===== src/rtl/wb_queue.sv =====
// wb_queue: in-order write-back queue merging ALU and LSU results into one
// regfile write port. It retires one entry per cycle. The LSU takes priority
// when only one slot is free. Destinations of x0 are accepted and dropped.
// Optional bypass snoop of pending entries: define WB_QUEUE_BYPASS_EN.
module wb_queue #(
    parameter int DEPTH = 4
) (
    input  logic        clk,
    input  logic        rst,
    input  logic        alu_valid,
    output logic        alu_ready,
    input  logic [4:0]  alu_rd,
    input  logic [31:0] alu_data,
    input  logic        lsu_valid,
    output logic        lsu_ready,
    input  logic [4:0]  lsu_rd,
    input  logic [31:0] lsu_data,
    output logic        wen,
    output logic [4:0]  waddr,
    output logic [31:0] wdata,
    input  logic [4:0]  raddr1,
    input  logic [4:0]  raddr2,
    output logic        byp_hit1,
    output logic        byp_hit2,
    output logic [31:0] byp_data1,
    output logic [31:0] byp_data2,
    output logic [3:0]  count,
    output logic        full,
    output logic        empty
);
    localparam int PW = (DEPTH > 2) ? $clog2(DEPTH) : 1;

    logic [PW-1:0] head, tail, alu_idx;
    logic [4:0]    ent_rd   [DEPTH];
    logic [31:0]   ent_data [DEPTH];
    logic [4:0]    slots;
    logic          lsu_push, alu_push, pop;
    logic [1:0]    npush;

    // Free slots this cycle; the head pop frees one more whenever non-empty.
    assign slots     = 5'(DEPTH) - {1'b0, count} + {4'b0, (count != 4'd0)};
    assign lsu_ready = !rst && (slots >= 5'd1);
    assign alu_ready = !rst && ((slots >= 5'd2) || ((slots >= 5'd1) && !lsu_valid));

    // x0 handshakes complete but never occupy a slot.
    assign lsu_push = lsu_valid && lsu_ready && (lsu_rd != 5'd0);
    assign alu_push = alu_valid && alu_ready && (alu_rd != 5'd0);
    assign npush    = {1'b0, lsu_push} + {1'b0, alu_push};
    assign alu_idx  = tail + PW'(lsu_push);

    assign empty = (count == 4'd0);
    assign full  = (count == 4'(DEPTH));
    assign pop   = !empty;
    assign wen   = !empty;
    assign waddr = empty ? 5'd0  : ent_rd[head];
    assign wdata = empty ? 32'd0 : ent_data[head];

    // Queue state: pop at head, LSU then ALU appended at tail.
    always_ff @(posedge clk or posedge rst) begin
        if (rst) begin
            head  <= '0;
            tail  <= '0;
            count <= '0;
            for (int i = 0; i < DEPTH; i++) begin
                ent_rd[i]   <= '0;
                ent_data[i] <= '0;
            end
        end else begin
            if (lsu_push) begin
                ent_rd[tail]   <= lsu_rd;
                ent_data[tail] <= lsu_data;
            end
            if (alu_push) begin
                ent_rd[alu_idx]   <= alu_rd;
                ent_data[alu_idx] <= alu_data;
            end
            head  <= head + PW'(pop);
            tail  <= tail + PW'(npush);
            count <= count + 4'(npush) - 4'(pop);
        end
    end

`ifdef WB_QUEUE_BYPASS_EN
    // Age-ordered search from head; later (younger) matches overwrite earlier ones.
    always_comb begin
        logic [PW-1:0] bi;
        byp_hit1  = 1'b0;
        byp_hit2  = 1'b0;
        byp_data1 = '0;
        byp_data2 = '0;
        for (int k = 0; k < DEPTH; k++) begin
            bi = head + PW'(k);
            if ((4'(k) < count) && (raddr1 != 5'd0) && (ent_rd[bi] == raddr1)) begin
                byp_hit1  = 1'b1;
                byp_data1 = ent_data[bi];
            end
            if ((4'(k) < count) && (raddr2 != 5'd0) && (ent_rd[bi] == raddr2)) begin
                byp_hit2  = 1'b1;
                byp_data2 = ent_data[bi];
            end
        end
    end
`else
    logic unused_raddr;
    assign unused_raddr = ^{raddr1, raddr2};
    assign byp_hit1  = 1'b0;
    assign byp_hit2  = 1'b0;
    assign byp_data1 = '0;
    assign byp_data2 = '0;
`endif

endmodule


===== config.mk =====
export PLATFORM = asap7
export DESIGN_NAME = wb_queue
export DESIGN_NICKNAME = d
export VERILOG_FILES = /design/src/rtl/wb_queue.sv
export SDC_FILE = /design/constraint.sdc
export NUM_CORES = 1
export LEC_CHECK = 0
export ABC_AREA = 1
export BUFFER_PORTS_ARGS = -buffer_cell BUFx2_ASAP7_75t_R
export CORE_UTILIZATION = 29
export CORNER = WC
export CTS_CLUSTER_DIAMETER = 10
export CTS_CLUSTER_SIZE = 14
export DETAILED_ROUTE_END_ITERATION = 6
export PLACE_DENSITY_LB_ADDON = 0.05
export RECOVER_POWER = 50
export SYNTH_ARGS = -nofsm -noshare
export SYNTH_HDL_FRONTEND = slang
export SYNTH_SLANG_ARGS = --single-unit

===== constraint.sdc =====
# times in ps, capacitances in fF
create_clock -name clk -period 1410 [get_ports clk]
set_input_delay 141 -clock clk [delete_from_list [all_inputs] [get_ports clk]]
set_output_delay 141 -clock clk [all_outputs]
set_load 5 [all_outputs]

==> metrics.csv, run 1 <==
stage,metric,value,unit
status,status,finished with violations,
status,violations,max-slew violations,
timing,rsz0062_at_grt,no,
synthesis,async_reset_ff_share,100,%
die,rows,86,
timing,slew_headroom,-54.3,%
synthesis,yosysWarnings,1,
detailed_routing,vias,10800,
cts,cts_sinks,156,
timing,finalClockSkew,11.1,ps
timing,fmax,1.04,GHz
die,die_height,25.4,um
synthesis,synth_ff_type,DFFASRHQNx1,
die,io_pins,200,
finish,stdcell_count,1517,
setup_path,crit_buf_inv,2,
setup_path,start_kind,register,
cts,clockBufferDepth,2,
place,place.gp.congestion,0.528,
synthesis,synth.most_common_cell,DFFASRHQNx1,
cts,htreeDepth,4,
power_and_ir_drop,p_clk_share,16.9,%
grt,grt_pass1_vias,10100,
synthesis,ys_top_cells_by_count,"DFFASRHQNx1, AO21x1, NAND2x2",
power_and_ir_drop,p_leak,1590,nW
synthesis,syn_area,158,um2
min_path,min_path_cells,3,
setup_path,crit_top_cell,NAND2x1,
synthesis,yosysTopAreaCell,DFFASRHQNx1,
die,coreArea,542,um2
finish,nFillCells,2679,
finish,final_nets,1422,
timing,setup_tns,0,ps
timing,min_period,963,ps
detailed_routing,wl_m3,2030,um
setup_path,crit_slowest_cell,NOR2x1,
timing,finalMaxSlewViolations,137,
detailed_routing,drt_iter0_markers,149,
timing,holdWs,58.4,ps
cts,clk_latency,120,ps
min_path,hold-path-endpoint,ent_data[98],
setup_path,worstPathRequired,1491,ps
synthesis,ys_seq_elements,156,
die,die_w,25.4,um
grt,grt_max_degree,78,
power_and_ir_drop,combPwrFrac,55.4,%
grt,gr-total-overflow,0,
detailed_routing,avgViaCountPerCell,7.11,
detailed_routing,drc_errors,0,
setup_path,r2r.worst_path.cells,11,
synthesis,synth_area_per_cell,0.144,um2
cts,cts_resized,0,
setup_path,cp-end-kind,register,
synthesis,synth-seq-area-share,37.3,%
finish,finalCoreUtilization,32.6,%
power_and_ir_drop,switchingPower,0.328,mW
die,die_area,644,um2
setup_path,r2r-end,ent_data[28],
power_and_ir_drop,ir_drop,970,uV
cts,cts-root-buf,BUFx8,
synthesis,yosysTopAreaCellShare,37.3,%
place,dp_hpwl,2660,um
finish,syn2layout_area_growth,11.3,%
setup_path,arrival,1045,ps
setup_path,crit_type,reg -> reg,
timing,worstMarginPinSlew,494,ps
die,start_util,29.3,%
setup_path,max_stage_delay,189,ps
run,cap_viol_max_count,0,
setup_path,crit_start,count[1],
grt,track_usage,8.41,%
finish,insertedDiodeCount,0,
timing,finalCritPeriodShare,68.3,%
cts,cts_tree,built,
min_path,min_path_type,in -> reg,
setup_path,r2r_slack,447,ps
synthesis,synth.distinct_cells,32,
setup_path,worstReg2RegStart,count[1],
place,dp_cells,1485,
setup_path,critPathMaxFanout,26,
grt,grt_pass1_wl,6360,um
detailed_routing,wl_per_cell,2.90,um
cts,cts_buffers,17,
setup_path,path_cells,NAND3x1 -> OAI21x1 -> NOR2x1 -> NAND2x1 -> NAND2x2 -> INVx2 -> AND3x4 -> NOR2x1 -> BUFx5 -> NAND2x1 -> NAND2x1,
finish,drive_above_1_share,26.8,%
place,port_buffers,123,
power_and_ir_drop,seqPwrFrac,27.7,%
cts,cts-hold-fix-buffers,0,
power_and_ir_drop,p_int,0.427,mW
timing,hold_violations,0,
synthesis,syn-instance-count,1103,
detailed_routing,drtAntennaViolNets,0,
timing,finalSetupViolations,0,
cts,clk_pin_slew,21,ps
synthesis,ys_top_cells_by_area,"DFFASRHQNx1, NAND2x2, AOI22x1",
power_and_ir_drop,p_per_area,4290,nW/um2
detailed_routing,drt-m2-wl,1940,um
setup_path,cp_top_family,simple AND/OR/NAND/NOR gates,
cts,post-cts-setup-buffers,0,
detailed_routing,wl_m4,297,um
detailed_routing,drt_pass1_iterations,4,
min_path,holdCritStartpoint,lsu_data[2],
power_and_ir_drop,sw_frac_of_total,43.4,%
detailed_routing,drt-total-wl,4410,um
-- worst reg2reg max path, stage delays in order (launching register included) --
cell,delay (ps)
DFFASRHQNx1,147
NAND3x1,80
OAI21x1,27
NOR2x1,59
NAND2x1,49
NAND2x2,39
INVx2,20
AND3x4,67
NOR2x1,195
BUFx5,172
NAND2x1,46
NAND2x1,27
-- power by group through the flow --
stage,sequential [mW],combinational (mW),clock [mW]
after global placement,0.212,0.422,0
after detailed placement,0.212,0.423,0
after CTS,0.210,0.424,0.130
after floorplan,0.205,0.365,0
after global routing,0.213,0.443,0.135
final,0.210,0.419,0.128
-- final cells by class --
class | instances | area, um2 | share of cell area (%)
multi-input cells | 697 | 79.9 | 45.3
flip-flops and latches | 156 | 59.1 | 33.5
repair buffers | 145 | 10.8 | 6.13
tie cells | 222 | 9.71 | 5.51
clock buffers | 24 | 6.65 | 3.77
well taps | 172 | 5.02 | 2.84
inverters | 93 | 4.48 | 2.54
clock inverters | 8 | 0.612 | 0.347
-- worst max-delay path by stage --
stage	slack [ps]	cells after the start	to
floorplan	427	11	ent_data[10]
global placement	494	12	ent_rd[12]
detailed placement	489	12	ent_rd[12]
CTS	468	7	waddr[3]
global route	403	11	ent_data[28]
finish	447	11	ent_data[28]
-- metrics by stage --
stage	power, mW	worst slack, ps	area (um2)
6_report	0.757	447	176
5_1_grt	0.791	403	176
4_1_cts	0.764	468	177
3_5_place_dp	0.635	489	170
3_3_place_gp	0.634	494	170
2_1_floorplan	0.570	427	168
-- flip-flops by register name (all words and copies together), names as in the netlist --
register / count
count: 4
ent_data: 128
ent_rd: 20
head: 2
tail: 2
-- placed cells by master (no fill, tap or decap), drive strengths merged --
cell and instances:
DFFASRHQN 156, NAND3 3, AND3 4, OAI21 45, XOR2 6, XNOR2 2
NOR3 3, AO21 149, AOI21 80, AND4 1, FA 2, NAND2 200
OR3 38, AND2 38, NOR2 15, AOI22 111, INV 101, BUF 169
TIEHI 156, TIELO 66
-- routing by layer --
metal	share of wire (%)	global-route usage (%)
M2	44	20.5
M3	46	15.6
M4	6.7	3.03
M5	3.2	2.26
M6	0	0
M7	0	0
-- kinds of logic after synthesis --
family | after synthesis | share of synthesized area (%)
XOR/XNOR | 8 | 0.809
flip-flops | 156 | 37.3
AND/OR/NAND/NOR | 302 | 21.9
AO/OA/AOI/OAI | 385 | 27.6
adder cells (fa/ha/maj) | 2 | 0.258
buffers and inverters | 248 | 12.0
other | 2 | 0.0552
No activity file was read; power rests on OpenSTA's default activity.
==> run 2, diff against run 1 <==
--- a/config.mk
+++ b/config.mk
@@ -5,7 +5,7 @@
 export SDC_FILE = /design/constraint.sdc
 export NUM_CORES = 1
 export LEC_CHECK = 0
-export ABC_AREA = 1
+export ABC_AREA = 0
 export BUFFER_PORTS_ARGS = -buffer_cell BUFx2_ASAP7_75t_R
 export CORE_UTILIZATION = 29
 export CORNER = WC
==> constraint.sdc (replaced) <==
# times in ps, capacitances in fF
create_clock -name clk -period 885 [get_ports clk]
set_input_delay 88.5 -clock clk [delete_from_list [all_inputs] [get_ports clk]]
set_output_delay 88.5 -clock clk [all_outputs]
set_load 5 [all_outputs]
==> run 2 against run 1 <==
Net effect: synthesized cell count decreased by 13%; combinational power is 41% higher; die area is 13% lower; sequential share of layout area rose by 4.2 points; sequential cell count unchanged; total power grew 44%; the run now ends clean; synthesized area down 14%.
==> metrics.csv, run 2 <==
stage,metric,value,unit,change
status,status,"finished, final reports clean",,
power_and_ir_drop,p_int,0.668,mW,+57%
timing,setup_tns,0,ps,unchanged
synthesis,yosysTopAreaCellShare,43.5,%,+6.2 points
timing,min_period,734,ps,
detailed_routing,vias,10400,,-3.6%
setup_path,arrival,645,ps,-399 ps
cts,clk_latency,116,ps,-4 ps
finish,reg_top3,"ent_data x128, ent_rd x20, count x4",,
timing,hold_violations,0,,unchanged
synthesis,ys_top_cells_by_count,"DFFASRHQNx1, INVx1, BUFx2",,
detailed_routing,drt_pass1_iterations,4,,unchanged
synthesis,syn-instance-count,961,,-13%
power_and_ir_drop,sw_frac_of_total,38.7,%,-4.6 points
synthesis,synth.most_common_cell,DFFASRHQNx1,,
timing,fmax,1.36,GHz,
min_path,min_path_type,in -> reg,,
setup_path,crit_buf_inv,3,,+1
finish,top_register,ent_data,,
finish,stdcell_area,157,um2,-11%
setup_path,start_kind,register,,
cts,cts-root-buf,BUFx8,,
cts,clk_pin_slew,19,ps,-2 ps
power_and_ir_drop,ir_drop,2340,uV,+140%
die,io_pins,200,,unchanged
cts,htreeDepth,4,,unchanged
synthesis,ys_top_cells_by_area,"DFFASRHQNx1, AO222x2, BUFx2",,
cts,cts_tree,built,,
synthesis,yosysWarnings,1,,unchanged
cts,cts_buffers,17,,unchanged
die,die_area,559,um2,-13%
cts,clockBufferDepth,2,,unchanged
timing,finalMaxSlewViolations,0,,-100%
power_and_ir_drop,p_per_area,6960,nW/um2,+62%
die,die_w,23.6,um,-6.9%
timing,rsz0062_at_grt,no,,
grt,track_usage,9.06,%,+0.64 points
setup_path,max_stage_delay,121,ps,-68 ps
place,port_buffers,123,,unchanged
run,cap_viol_max_count,0,,unchanged
grt,grt_max_degree,77,,-1.3%
finish,drive_above_1_share,39.6,%,+13 points
detailed_routing,wl_m4,317,um,+6.7%
synthesis,syn_area,136,um2,-14%
grt,grt_pass1_wl,5960,um,-6.4%
finish,final_nets,1290,,-9.3%
setup_path,critPathMaxFanout,28,,+7.7%
synthesis,synth_ff_type,DFFASRHQNx1,,
die,die_height,23.6,um,-6.9%
die,rows,79,,-8.1%
synthesis,async_reset_ff_share,100,%,unchanged
power_and_ir_drop,seqPwrFrac,28.0,%,+0.3 points
detailed_routing,drtAntennaViolNets,0,,unchanged
detailed_routing,avgViaCountPerCell,7.61,,+7.1%
detailed_routing,wl_per_cell,3.07,um,+5.7%
timing,finalClockSkew,8.68,ps,-2.42 ps
power_and_ir_drop,switchingPower,0.423,mW,+29%
finish,final_cell_mix,"DFFASRHQNx1, TIEHIx1, INVx1, BUFx2, NAND2x1",,
timing,slew_headroom,4.83,%,+59 points
cts,post-cts-setup-buffers,0,,unchanged
cts,cts_sinks,156,,unchanged
place,place_area,150,um2,-11%
finish,insertedDiodeCount,0,,unchanged
finish,syn2layout_area_growth,15.6,%,
cts,cts_resized,0,,unchanged
detailed_routing,drt_iter0_markers,263,,+77%
setup_path,crit_slowest_cell,DFFASRHQNx1,,
detailed_routing,drc_errors,0,,unchanged
die,coreArea,461,um2,-15%
setup_path,path_cells,AND2x2 -> AND3x1 -> INVx2 -> BUFx3 -> OA21x2 -> BUFx2,,
setup_path,worstPathRequired,797,ps,-695 ps
synthesis,synth.distinct_cells,37,,+16%
synthesis,synth_area_per_cell,0.141,um2,-1.7%
cts,cts-hold-fix-buffers,0,,unchanged
power_and_ir_drop,p_clk_share,17.9,%,+1.0 points
detailed_routing,drt-total-wl,4190,um,-4.9%
synthesis,yosysTopAreaCell,DFFASRHQNx1,,
finish,nFillCells,2382,,-11%
power_and_ir_drop,p_leak,1430,nW,-10%
grt,gr-total-overflow,0,,unchanged
synthesis,synth-seq-area-share,43.5,%,+6.2 points
place,place.gp.congestion,0.527,,-0.30%
setup_path,crit_type,reg -> out,,
finish,largest_reg_flops,128,,unchanged
grt,grt_pass1_vias,9390,,-6.6%
setup_path,cp-end-kind,output port,,
setup_path,cp_top_family,buffers and inverters,,
detailed_routing,wl_m3,1980,um,-2.5%
place,dp_hpwl,2450,um,-8.0%
power_and_ir_drop,combPwrFrac,54.0,%,-1.4 points
synthesis,ys_seq_elements,156,,unchanged
timing,finalSetupViolations,0,,unchanged
detailed_routing,drt-m2-wl,1740,um,-11%
timing,worstMarginPinSlew,305,ps,-189 ps
timing,finalCritPeriodShare,82.9,%,
setup_path,r2r_slack,189,ps,-257 ps
die,start_util,29.5,%,+0.21 points
[run 2: metrics by stage]
step	worst slack (ps)	total power, mW	cells	util, %	hold WS (ps)
CTS	134	1.10	1366	34.1	15.7
detailed placement	168	0.904	1339	32.6	102
finish	151	1.09	1366	34.1	21.4
floorplan	138	0.793	1181	-	98.9
global route	117	1.14	1366	34.1	14.0
global placement	165	0.904	1339	32.6	102
[run 2: worst register-to-register path: stages (launching register included)]
cell and delay, ps:
DFFASRHQNx1 138, INVx4 23, OR4x2 77, AND5x1 95
AO21x2 109, AOI21x1 29, BUFx3 105, AO222x2 83
[run 2: cell type report]
class / count / area [um2] / area share (%)
tie cells: 222 / 9.71 / 6.19
repair buffers: 145 / 10.9 / 6.96
flip-flops and latches: 156 / 59.1 / 37.7
inverters: 160 / 7.25 / 4.62
well taps: 158 / 4.61 / 2.94
clock buffers: 27 / 6.91 / 4.40
multi-input cells: 498 / 58.4 / 37.2
[run 2: kinds of logic after synthesis]
family | share of synthesized area, %
adder cells (fa/ha/maj) | 0.301
AND/OR/NAND/NOR | 9.77
buffers and inverters | 13.4
other | 0.0644
XOR/XNOR | 0.827
AO/OA/AOI/OAI | 32.1
flip-flops | 43.5
[run 2: routing by layer]
metal / vias to the layer above / GRT usage, % / share of wire [%]
M4: 130 / 2.50 / 7.6
M3: 577 / 17.3 / 47
M2: 6111 / 21.6 / 41
M1: 3582 / - / -
M6: 0 / 0 / 0
M7: - / 0 / 0
M5: 0 / 3.15 / 3.9
[run 2: power by group through the flow]
stage	clock [mW]	sequential (mW)	combinational, mW
final	0.196	0.306	0.590
after global placement	0	0.309	0.595
after CTS	0.200	0.307	0.597
after global routing	0.205	0.311	0.622
after floorplan	0	0.303	0.490
after detailed placement	0	0.310	0.595
[run 2: path summary, 6_finish.rpt]
| path | startpoint | endpoint | depth (start not counted) |
|---|---|---|---|
| min | lsu_data[23] | ent_data[55] | 2 |
| min reg2reg | ent_data[28] | ent_data[28] | 2 |
| max in group asynchronous | rst | ent_data[79] | 3 |
| max | count[0] | wdata[12] | 6 |
| max reg2reg | count[3] | ent_data[112] | 7 |
| min in group asynchronous | rst | ent_rd[11] | 2 |
==> run 3, diff against run 2 <==
==> constraint.sdc (replaced) <==
# times in ps, capacitances in fF
create_clock -name clk -period 640 [get_ports clk]
set_input_delay 64 -clock clk [delete_from_list [all_inputs] [get_ports clk]]
set_output_delay 64 -clock clk [all_outputs]
set_load 5 [all_outputs]
==> run 3 against run 2 <==
Net effect: the run now ends with max-slew violations unresolved; global-route usage shrank 0.063 points; critical endpoint is now wdata[15]; highest routed layer unchanged; sequential cell count did not move; clock-buffer cell count increased by 1; sequential share of layout area fell by 1.0 points; sequential power is 38% higher; clock skew up 1.6 ps; total power is 39% higher; final cell count up 4.5%.
==> metrics.csv, run 3 (synthesis results as in run 2) <==
stage,metric,value,unit,change
timing,min_period,611,ps,
setup_path,max_stage_delay,106,ps,-15 ps
finish,final_common_cell,BUFx2,,
detailed_routing,drt-m2-wl,1810,um,+4.6%
run,cap_viol_max_count,0,,unchanged
status,violations,max-slew violations,,
die,die_w,23.6,um,unchanged
power_and_ir_drop,p_per_area,9400,nW/um2,+35%
timing,finalClockSkew,10.3,ps,+1.62 ps
setup_path,path_cells,BUFx2 -> AND3x1 -> INVx4 -> BUFx3 -> OA21x2 -> BUFx2,,
finish,syn2layout_area_growth,18.7,%,
cts,clockBufferDepth,2,,unchanged
timing,fmax,1.64,GHz,
setup_path,start_kind,register,,
finish,ff_latch_area,59.1,um2,unchanged
setup_path,critPathMaxFanout,12,,-57%
die,coreArea,461,um2,unchanged
finish,final_nets,1346,,+4.3%
timing,worstMarginPinSlew,511,ps,+207 ps
cts,cts_tree,built,,
timing,finalSetupViolations,0,,unchanged
detailed_routing,wl_m4,295,um,-6.9%
cts,htreeDepth,4,,unchanged
detailed_routing,avgViaCountPerCell,7.49,,-1.7%
cts,cts_buffers,17,,unchanged
die,start_util,29.5,%,unchanged
detailed_routing,drt_pass1_iterations,4,,unchanged
grt,gr-total-overflow,0,,unchanged
detailed_routing,vias,10700,,+2.7%
setup_path,crit_top_cell,BUFx2,,
status,status,finished with violations,,
timing,hold_violations,0,,unchanged
place,dp_hpwl,2520,um,+3.2%
finish,final_cell_mix,"BUFx2, DFFASRHQNx1, TIEHIx1, INVx1, NAND2x1",,
die,rows,79,,unchanged
cts,cts-root-buf,BUFx8,,
timing,setup_tns,0,ps,unchanged
detailed_routing,drt_iter0_markers,256,,-2.7%
finish,drive_above_1_share,42.3,%,+2.7 points
timing,finalCritPeriodShare,95.4,%,
finish,largest_reg_flops,128,,unchanged
finish,insertedDiodeCount,0,,unchanged
cts,clk_pin_slew,19,ps,about the same
die,die_area,559,um2,unchanged
detailed_routing,wl_m3,1920,um,-2.8%
detailed_routing,drtAntennaViolNets,0,,unchanged
grt,grt_max_degree,77,,unchanged
finish,multiInputGateArea,58.3,um2,-0.22%
cts,cts_sinks,156,,unchanged
timing,slew_headroom,-59.8,%,-65 points
detailed_routing,drt-total-wl,4150,um,-0.98%
power_and_ir_drop,ir_drop,2800,uV,+19%
timing,rsz0062_at_grt,no,,
finish,top_register,ent_data,,
grt,track_usage,8.99,%,-0.063 points
finish,reg_top3,"ent_data x128, ent_rd x20, count x4",,
grt,grt_pass1_wl,5970,um,+0.27%
finish,nFillCells,2318,,-2.7%
die,io_pins,200,,unchanged
detailed_routing,wl_per_cell,2.91,um,-5.2%
setup_path,cp-end-kind,output port,,
finish,stdcell_area,161,um2,+2.7%
setup_path,worstPathRequired,576,ps,-221 ps
setup_path,arrival,547,ps,-99 ps
cts,clk_latency,119,ps,+3 ps
setup_path,crit_slowest_cell,DFFASRHQNx1,,
power_and_ir_drop,p_leak,1490,nW,+4.7%
die,die_height,23.6,um,unchanged
timing,finalMaxSlewViolations,62,,+62
place,port_buffers,123,,unchanged
grt,grt_pass1_vias,9646,,+2.7%
setup_path,crit_type,reg -> out,,
place,place.gp.congestion,0.543,,+3.1%
place,place_area,151,um2,+0.74%
min_path,min_path_type,in -> reg,,
detailed_routing,drc_errors,0,,unchanged
[run 3: changes by cell type in the layout (fill, tap and decap cells not counted), sizes merged]
cell / previous run / this run
BUF: 172 / 229
INV: 160 / 164
[run 3: report_power, final]
part / switching [mW] / internal [mW]
Combinational: 0.436 / 0.385
Sequential: 0.0546 / 0.367
Clock: 0.0987 / 0.173
Total: 0.589 / 0.925
[run 3: critical path: cells and delay by family (launching register included)]
family | cells | cell delay [ps]
AOI/OAI and AO/OA | 1 | 40
buffers and inverters | 4 | 199
and+or+nand+nor | 1 | 73
DFF | 1 | 106
[run 3: area by class of cell]
| class | count | area share, % |
|---|---|---|
| repair buffers | 201 | 9.43 |
| flip-flops and latches | 156 | 36.7 |
| well taps | 158 | 2.86 |
| multi-input cells | 498 | 36.1 |
| clock buffers | 28 | 4.16 |
| inverters | 160 | 4.51 |
| tie cells | 222 | 6.02 |
| clock inverters | 4 | 0.190 |
[run 3: worst paths after layout]
kind	start	to	slack, ps	depth (start not counted)
worst max-delay path	count[2]	wdata[15]	29	6
worst min-delay path	alu_data[20]	ent_data[84]	7	3
worst max register to register	count[1]	ent_data[117]	37	9
worst min register to register	ent_rd[12]	ent_rd[12]	101	2
max in group asynchronous	rst	ent_data[49]	141	5
min in group asynchronous	rst	ent_rd[13]	12	3
[run 3: timing repair]
item,4_1_cts,5_1_grt
pin swaps,0,0
setup buffers,1,2
endpoints found under the hold margin,101,5
setup endpoints to repair,28,20
gates resized for setup,2,0
cloned,0,0
hold buffers,38,3
[run 3: stage by stage]
stage	setup WS (ps)	hold slack (ps)	std cells	utilization, %	total power [mW]
after CTS	2.12	0.0303	1422	35.0	1.53
after detailed placement	55.0	102	1351	32.8	1.25
after global routing	0.689	0.469	1427	35.0	1.58
final	29.3	6.86	1427	35.0	1.52
after floorplan	42.8	86.9	1181	-	1.10
after global placement	60.3	101	1351	32.8	1.25
[run 3: metal layers]
metal	GRT usage [%]	share of wire, %
M5	2.40	2.9
M2	21.5	44
M3	17.3	46
M4	2.92	7.1
M6	0	0
M7	0	0
